**config.mk**
```make
export PLATFORM = asap7
export DESIGN_NAME = sseg_scan_ctrl
export DESIGN_NICKNAME = d
export VERILOG_FILES = /design/src/rtl/sseg_scan_ctrl.sv
export SDC_FILE = /design/constraint.sdc
export NUM_CORES = 1
export LEC_CHECK = 0
export BUFFER_PORTS_ARGS = -buffer_cell BUFx2_ASAP7_75t_R
export CORE_MARGIN = 1.5
export CORE_UTILIZATION = 45
export CORNER = WC
export CTS_CLUSTER_SIZE = 25
export DETAILED_ROUTE_END_ITERATION = 8
export GPL_TIMING_DRIVEN = 0
export PLACE_DENSITY = 0.65
export SLEW_MARGIN = 40
export SYNTH_ARGS = -nofsm -noshare
export SYNTH_HDL_FRONTEND = slang
export SYNTH_SLANG_ARGS = --single-unit
```
**constraint.sdc**
```tcl
# times in ps, capacitances in fF
create_clock -name clk -period 916 [get_ports clk]
set_input_delay 274.8 -clock clk [delete_from_list [all_inputs] [get_ports clk]]
set_output_delay 274.8 -clock clk [all_outputs]
set_load 0.5 [all_outputs]
```
**src/rtl/sseg_scan_ctrl.sv**
```systemverilog
// sseg_scan_ctrl - multiplexed 7-segment scan controller for NDIG digits.
//
// Scans the digits one at a time. Each digit slot is split into 16 PWM
// sub-slots of PRESC clocks each. Sub-slot 0 is a dead slot with every anode
// off, which prevents ghosting. The remaining sub-slots light the digit while
// sub <= bright.
//
// Per-digit features: blanking, blinking (BLINK_FRAMES frames per half
// period), and leading-zero suppression.
//
// Input values pass through a pending/active double buffer. The display only
// changes on a frame boundary.
//
// Ports:
//   clk          system clock
//   reset        synchronous, active-low reset
//   hex_in       digit values, digit i = hex_in[4i+3:4i], digit 0 rightmost
//   dp_in        decimal points, active-high
//   blank_in     1 = force digit dark
//   blink_in     1 = digit blinks
//   lzs_en       leading-zero suppression enable (live)
//   bright       PWM brightness 0..15 (live)
//   load         capture hex/dp/blank/blink into the pending buffer
//   an           anode enables, active-low
//   sseg         {dp,g..a}, active-low
//   frame_start  1-cycle pulse on the first output cycle of digit 0
module sseg_scan_ctrl #(
  parameter int NDIG         = 4,
  parameter int PRESC        = 195,
  parameter int BLINK_FRAMES = 256
) (
  input  logic              clk,
  input  logic              reset,
  input  logic [4*NDIG-1:0] hex_in,
  input  logic [NDIG-1:0]   dp_in,
  input  logic [NDIG-1:0]   blank_in,
  input  logic [NDIG-1:0]   blink_in,
  input  logic              lzs_en,
  input  logic [3:0]        bright,
  input  logic              load,
  output logic [NDIG-1:0]   an,
  output logic [7:0]        sseg,
  output logic              frame_start
);

  localparam int PW = $clog2(PRESC);
  localparam int DW = $clog2(NDIG);
  localparam int BW = (BLINK_FRAMES > 1) ? $clog2(BLINK_FRAMES) : 1;
  localparam logic [PW-1:0] PRESC_LAST = PW'(PRESC - 1);
  localparam logic [DW-1:0] DIG_LAST   = DW'(NDIG - 1);
  localparam logic [BW-1:0] BLINK_LAST = BW'(BLINK_FRAMES - 1);

  // Active-low gfedcba glyphs for 0-F.
  function automatic logic [6:0] glyph(input logic [3:0] v);
    logic [6:0] g;
    case (v)
      4'h0:    g = 7'h40;
      4'h1:    g = 7'h79;
      4'h2:    g = 7'h24;
      4'h3:    g = 7'h30;
      4'h4:    g = 7'h19;
      4'h5:    g = 7'h12;
      4'h6:    g = 7'h02;
      4'h7:    g = 7'h78;
      4'h8:    g = 7'h00;
      4'h9:    g = 7'h10;
      4'hA:    g = 7'h08;
      4'hB:    g = 7'h03;
      4'hC:    g = 7'h46;
      4'hD:    g = 7'h21;
      4'hE:    g = 7'h06;
      4'hF:    g = 7'h0E;
      default: g = 7'h7F;
    endcase
    return g;
  endfunction

  logic [PW-1:0]            presc_r;
  logic [3:0]               sub_r;
  logic [DW-1:0]            dig_r;
  logic [BW-1:0]            blink_cnt_r;
  logic                     blink_ph_r;

  logic [NDIG-1:0][3:0]     hex_p_r;
  logic [NDIG-1:0][3:0]     hex_a_r;
  logic [NDIG-1:0]          dp_p_r;
  logic [NDIG-1:0]          blank_p_r;
  logic [NDIG-1:0]          blink_p_r;
  logic [NDIG-1:0]          dp_a_r;
  logic [NDIG-1:0]          blank_a_r;
  logic [NDIG-1:0]          blink_a_r;

  logic                     presc_wrap_s;
  logic                     sub_wrap_s;
  logic                     frame_wrap_s;
  logic                     zero_above_s;
  logic [NDIG-1:0]          lz_s;
  logic                     dk_s;
  logic                     lit_s;
  logic [NDIG-1:0]          an_nxt_s;
  logic [7:0]               sseg_nxt_s;
  logic                     fs_nxt_s;

  // Wrap detection for the prescaler -> sub-slot -> digit chain.
  always_comb begin
    presc_wrap_s = (presc_r == PRESC_LAST);
    sub_wrap_s   = presc_wrap_s && (sub_r == 4'd15);
    frame_wrap_s = sub_wrap_s && (dig_r == DIG_LAST);
  end

  // Timing chain: prescaler, sub-slot, digit index, blink counter and phase.
  always_ff @(posedge clk) begin
    if (!reset) begin
      presc_r     <= '0;
      sub_r       <= 4'd0;
      dig_r       <= '0;
      blink_cnt_r <= '0;
      blink_ph_r  <= 1'b0;
    end else begin
      if (presc_wrap_s) begin
        presc_r <= '0;
        sub_r   <= sub_r + 4'd1;
      end else begin
        presc_r <= presc_r + PW'(1);
        sub_r   <= sub_r;
      end
      if (sub_wrap_s) begin
        dig_r <= (dig_r == DIG_LAST) ? '0 : dig_r + DW'(1);
      end else begin
        dig_r <= dig_r;
      end
      if (frame_wrap_s && (blink_cnt_r == BLINK_LAST)) begin
        blink_cnt_r <= '0;
        blink_ph_r  <= ~blink_ph_r;
      end else if (frame_wrap_s) begin
        blink_cnt_r <= blink_cnt_r + BW'(1);
        blink_ph_r  <= blink_ph_r;
      end else begin
        blink_cnt_r <= blink_cnt_r;
        blink_ph_r  <= blink_ph_r;
      end
    end
  end

  // Pending/active double buffer.
  // A load on the boundary cycle goes straight through to active.
  always_ff @(posedge clk) begin
    if (!reset) begin
      hex_p_r   <= '0;
      dp_p_r    <= '0;
      blank_p_r <= '1;
      blink_p_r <= '0;
      hex_a_r   <= '0;
      dp_a_r    <= '0;
      blank_a_r <= '1;
      blink_a_r <= '0;
    end else begin
      if (load) begin
        hex_p_r   <= hex_in;
        dp_p_r    <= dp_in;
        blank_p_r <= blank_in;
        blink_p_r <= blink_in;
      end else begin
        hex_p_r   <= hex_p_r;
        dp_p_r    <= dp_p_r;
        blank_p_r <= blank_p_r;
        blink_p_r <= blink_p_r;
      end
      if (frame_wrap_s && load) begin
        hex_a_r   <= hex_in;
        dp_a_r    <= dp_in;
        blank_a_r <= blank_in;
        blink_a_r <= blink_in;
      end else if (frame_wrap_s) begin
        hex_a_r   <= hex_p_r;
        dp_a_r    <= dp_p_r;
        blank_a_r <= blank_p_r;
        blink_a_r <= blink_p_r;
      end else begin
        hex_a_r   <= hex_a_r;
        dp_a_r    <= dp_a_r;
        blank_a_r <= blank_a_r;
        blink_a_r <= blink_a_r;
      end
    end
  end

  // Dark/lit decision for the current digit, and next output values.
  // Leading-zero suppression walks from the top digit down. A digit is
  // suppressed while it and every digit above it is zero with no dp.
  // Digit 0 is never suppressed.
  always_comb begin
    zero_above_s = 1'b1;
    lz_s         = '0;
    for (int d = NDIG - 1; d >= 0; d--) begin
      zero_above_s = zero_above_s && (hex_a_r[d] == 4'd0) && !dp_a_r[d];
      lz_s[d]      = lzs_en && (d != 0) && zero_above_s;
    end
    dk_s  = blank_a_r[dig_r] || (blink_a_r[dig_r] && blink_ph_r) || lz_s[dig_r];
    lit_s = (sub_r != 4'd0) && (sub_r <= bright) && !dk_s;
    an_nxt_s   = '1;
    sseg_nxt_s = 8'hFF;
    if (lit_s) begin
      an_nxt_s[dig_r] = 1'b0;
      sseg_nxt_s      = {~dp_a_r[dig_r], glyph(hex_a_r[dig_r])};
    end else begin
      an_nxt_s   = '1;
      sseg_nxt_s = 8'hFF;
    end
    fs_nxt_s = (presc_r == '0) && (sub_r == 4'd0) && (dig_r == '0);
  end

  // Registered pin drivers, one clock behind the counter state.
  always_ff @(posedge clk) begin
    if (!reset) begin
      an          <= '1;
      sseg        <= 8'hFF;
      frame_start <= 1'b0;
    end else begin
      an          <= an_nxt_s;
      sseg        <= sseg_nxt_s;
      frame_start <= fs_nxt_s;
    end
  end

endmodule

```
==> impl_metrics.toml <==
[status]
status = "completed"

[logic_synthesis]
synth.avg_cell_area_sq_um = 0.132
synthDistinctLibCells = 35
ys_top_cells_by_area = "DFFHQNx1 (43%), OA211x2 (6.8%), NAND2x1 (6.3%)"
synth_top_area_share_pct = 43.2
synth-warning-count = 1
synth_most_common_cell = "DFFHQNx1"
ys_async_sr_fraction_pct = 0
ys_ff_latch = 92
synth_comb_area_leader = "simple AND/OR/NAND/NOR gates"
syn-num-nets = 505
synthXorXnorAreaFrac_pct = 2.32
yosys.area.top_type = "DFFHQNx1"
synth_top_cells_by_count = "DFFHQNx1 (92), BUFx2 (45), NAND2x1 (45), INVx1 (36), OA211x2 (36)"
ys_seq_area_share_pct = 43.2
synth_area_sq_um = 62.1
synth_compound_area_share_pct = 19.8
yosys.area_share.simple_pct = 24.9
synthCells = 469
synthAdderAreaFrac_pct = 0.211
ys.flop_type = "DFFHQNx1"

[routing]
routed-wl-m4_um = 67
vias = 4118
drtAntennaViolNets = 0
route.detailed.drc = 0
initialDrtViolationCount = 104
drt-wirelength-per-cell_um = 1.80
wl_m3_um = 513
first_pass_iters = 2
drt-total-wl_mm = 1.11
wl_m2_um = 479
routed_via_density = 6.67

[power]
p_per_area_mw_per_mm2 = 2350
p_comb_share_pct = 8.0
p_seq_share_pct = 58.8
p_sw_w = 0.0000354
leakage_nw = 921
clockPowerShare_pct = 33.2
p_int_w = 0.000128
swShare_pct = 21.5
peakVddDrop_mv = 0.998

[floorplan]
io-pin-count = 49
die_w_um = 14.7
die_area_sq_um = 218
fp.dieH_um = 14.7
num_rows = 43
core_sq_um = 136
initial_utilization_pct = 45.7

[worst_setup_path]
crit_required_ps = 1006
arrival_ps = 606
cp_slowest_cell = "BUFx2"
endpoint_kind = "flip-flop"
critPathMaxStageDelay_ps = 69
cp_max_fo = 10
cp-start-kind = "primary input"
criticalPathCategory = "in2reg"
path_buf_inv = 4
crit_top_cell = "BUFx2"
path_delay_family = "buffers and inverters"
path_cells = "BUFx2 > INVx1 > BUFx2 > NAND2x1 > OA211x2 > BUFx2 > AO21x1 > OA21x2"

[clock_network]
numCtsBuffers = 9
cts.sinks = 92
holdBufCountCts = 0
cts_tree = "done"
cts_root_buffer = "BUFx4"
htree_num_levels = 3
clock_latency_ps = 96
clk_pin_slew_ps = 39
clk_path_buf_depth = 2
cts-resized-gates = 0
post-cts-setup-buffers = 0

[worst_hold_path]
min_path_type = "reg2reg"

[cells_and_area]
synthToLayoutAreaGrowth_pct = 12.3
antenna_cells = 0
nets = 563
final_area_sq_um = 69.8
drive_above_1_share_pct = 41.8

[sta]
tightest_slew_ps = 93.5
drv_slew = 0
fin_crit_sh_pct = 56.3
min_period_ps = 516
finalSetupViolCount = 0
fin_setup_tns_ps = 0
slew_headroom_pct = 70.8
fmaxAchievable_mhz = 1940
hold_viol_final = 0
skew_ps = 7.84
rsz0062_at_grt = "no"

[global_routing]
gr-total-overflow = 0
grt_pass1_vias = 3911
grt_usage_pct = 6.49
grt_max_degree = 14
grt_pass1_wl_mm = 1.80

[flow_run]
drv_cap = 0

[place]
gp_congestion = 0.533
placed_cell_area_sq_um = 68.0
hpwl_um = 852
port_buffers = 47
[flip-flops by register name, indices dropped and copies added (netlist names), 8 cells and up]
name	count
hex_a_r	16
hex_p_r	16
blink_cnt_r	8
presc_r	8
sseg	8
[cell type report]
class / count / area, sq um
plain buffers: 54 / 4.24
clock buffers: 15 / 1.71
fillers: 698 / 66.3
inverters: 38 / 1.74
multi-input cells: 285 / 29.3
flip-flops and latches: 92 / 26.8
well taps: 86 / 2.51
repair buffers: 47 / 3.43
[power groups by stage]
stage          combinational (W)  sequential [W]  clock (W)
2_1_floorplan         0.00000980        0.000100          0
3_3_place_gp           0.0000131        0.000100          0
3_5_place_dp           0.0000132        0.000100          0
4_1_cts                0.0000133       0.0000966  0.0000555
5_1_grt                0.0000139       0.0000966  0.0000584
6_report               0.0000132       0.0000966  0.0000545
[layer usage]
metal | up-vias | GRT usage, % | part of all wire (%)
M4 | 40 | 2.20 | 6.0
M5 | 0 | 2.72 | 4.6
M7 | - | 0 | 0
M1 | 1699 | - | -
M3 | 160 | 12.2 | 46
M6 | 0 | 0 | 0
M2 | 2219 | 14.8 | 43
[cells in the final DEF (no fill, tap or decap), drive strengths merged, types with 14 or more instances in the layout]
| cell type | count |
|---|---|
| BUF | 116 |
| DFFHQN | 92 |
| NAND2 | 45 |
| INV | 38 |
| OA211 | 36 |
| AO21 | 34 |
| AND2 | 27 |
| AND3 | 25 |
| NOR2 | 20 |
| OA21 | 14 |
[kinds of logic (layout without fill, tap and decap cells)]
group	Yosys count	after routing
simple gates	168	168
fa+ha+maj	1	1
buf+inv	92	154
flops	92	92
compound gates	107	107
xor+xnor	9	9
[through the flow]
step	cells	hold slack [ps]	util, %	setup slack [ps]	total power (W)
finish	617	87.3	51.3	400	0.000164
global route	617	92.7	51.3	398	0.000169
CTS	617	89.3	51.3	402	0.000165
detailed placement	602	87.2	50.0	300	0.000114
global placement	602	85.3	50.0	302	0.000113
floorplan	469	80.8	-	338	0.000110
[worst paths after layout]
check	depth (start not counted)	to	startpoint	slack, ps
setup reg to reg	8	dp_a_r[0]	sub_r[3]	444
setup / recovery	8	hex_a_r[4]	load	400
hold reg to reg	1	blink_cnt_r[4]	blink_cnt_r[4]	87
hold / removal	1	blink_cnt_r[4]	blink_cnt_r[4]	87
Note: power is estimated with default switching activity, not from simulation.
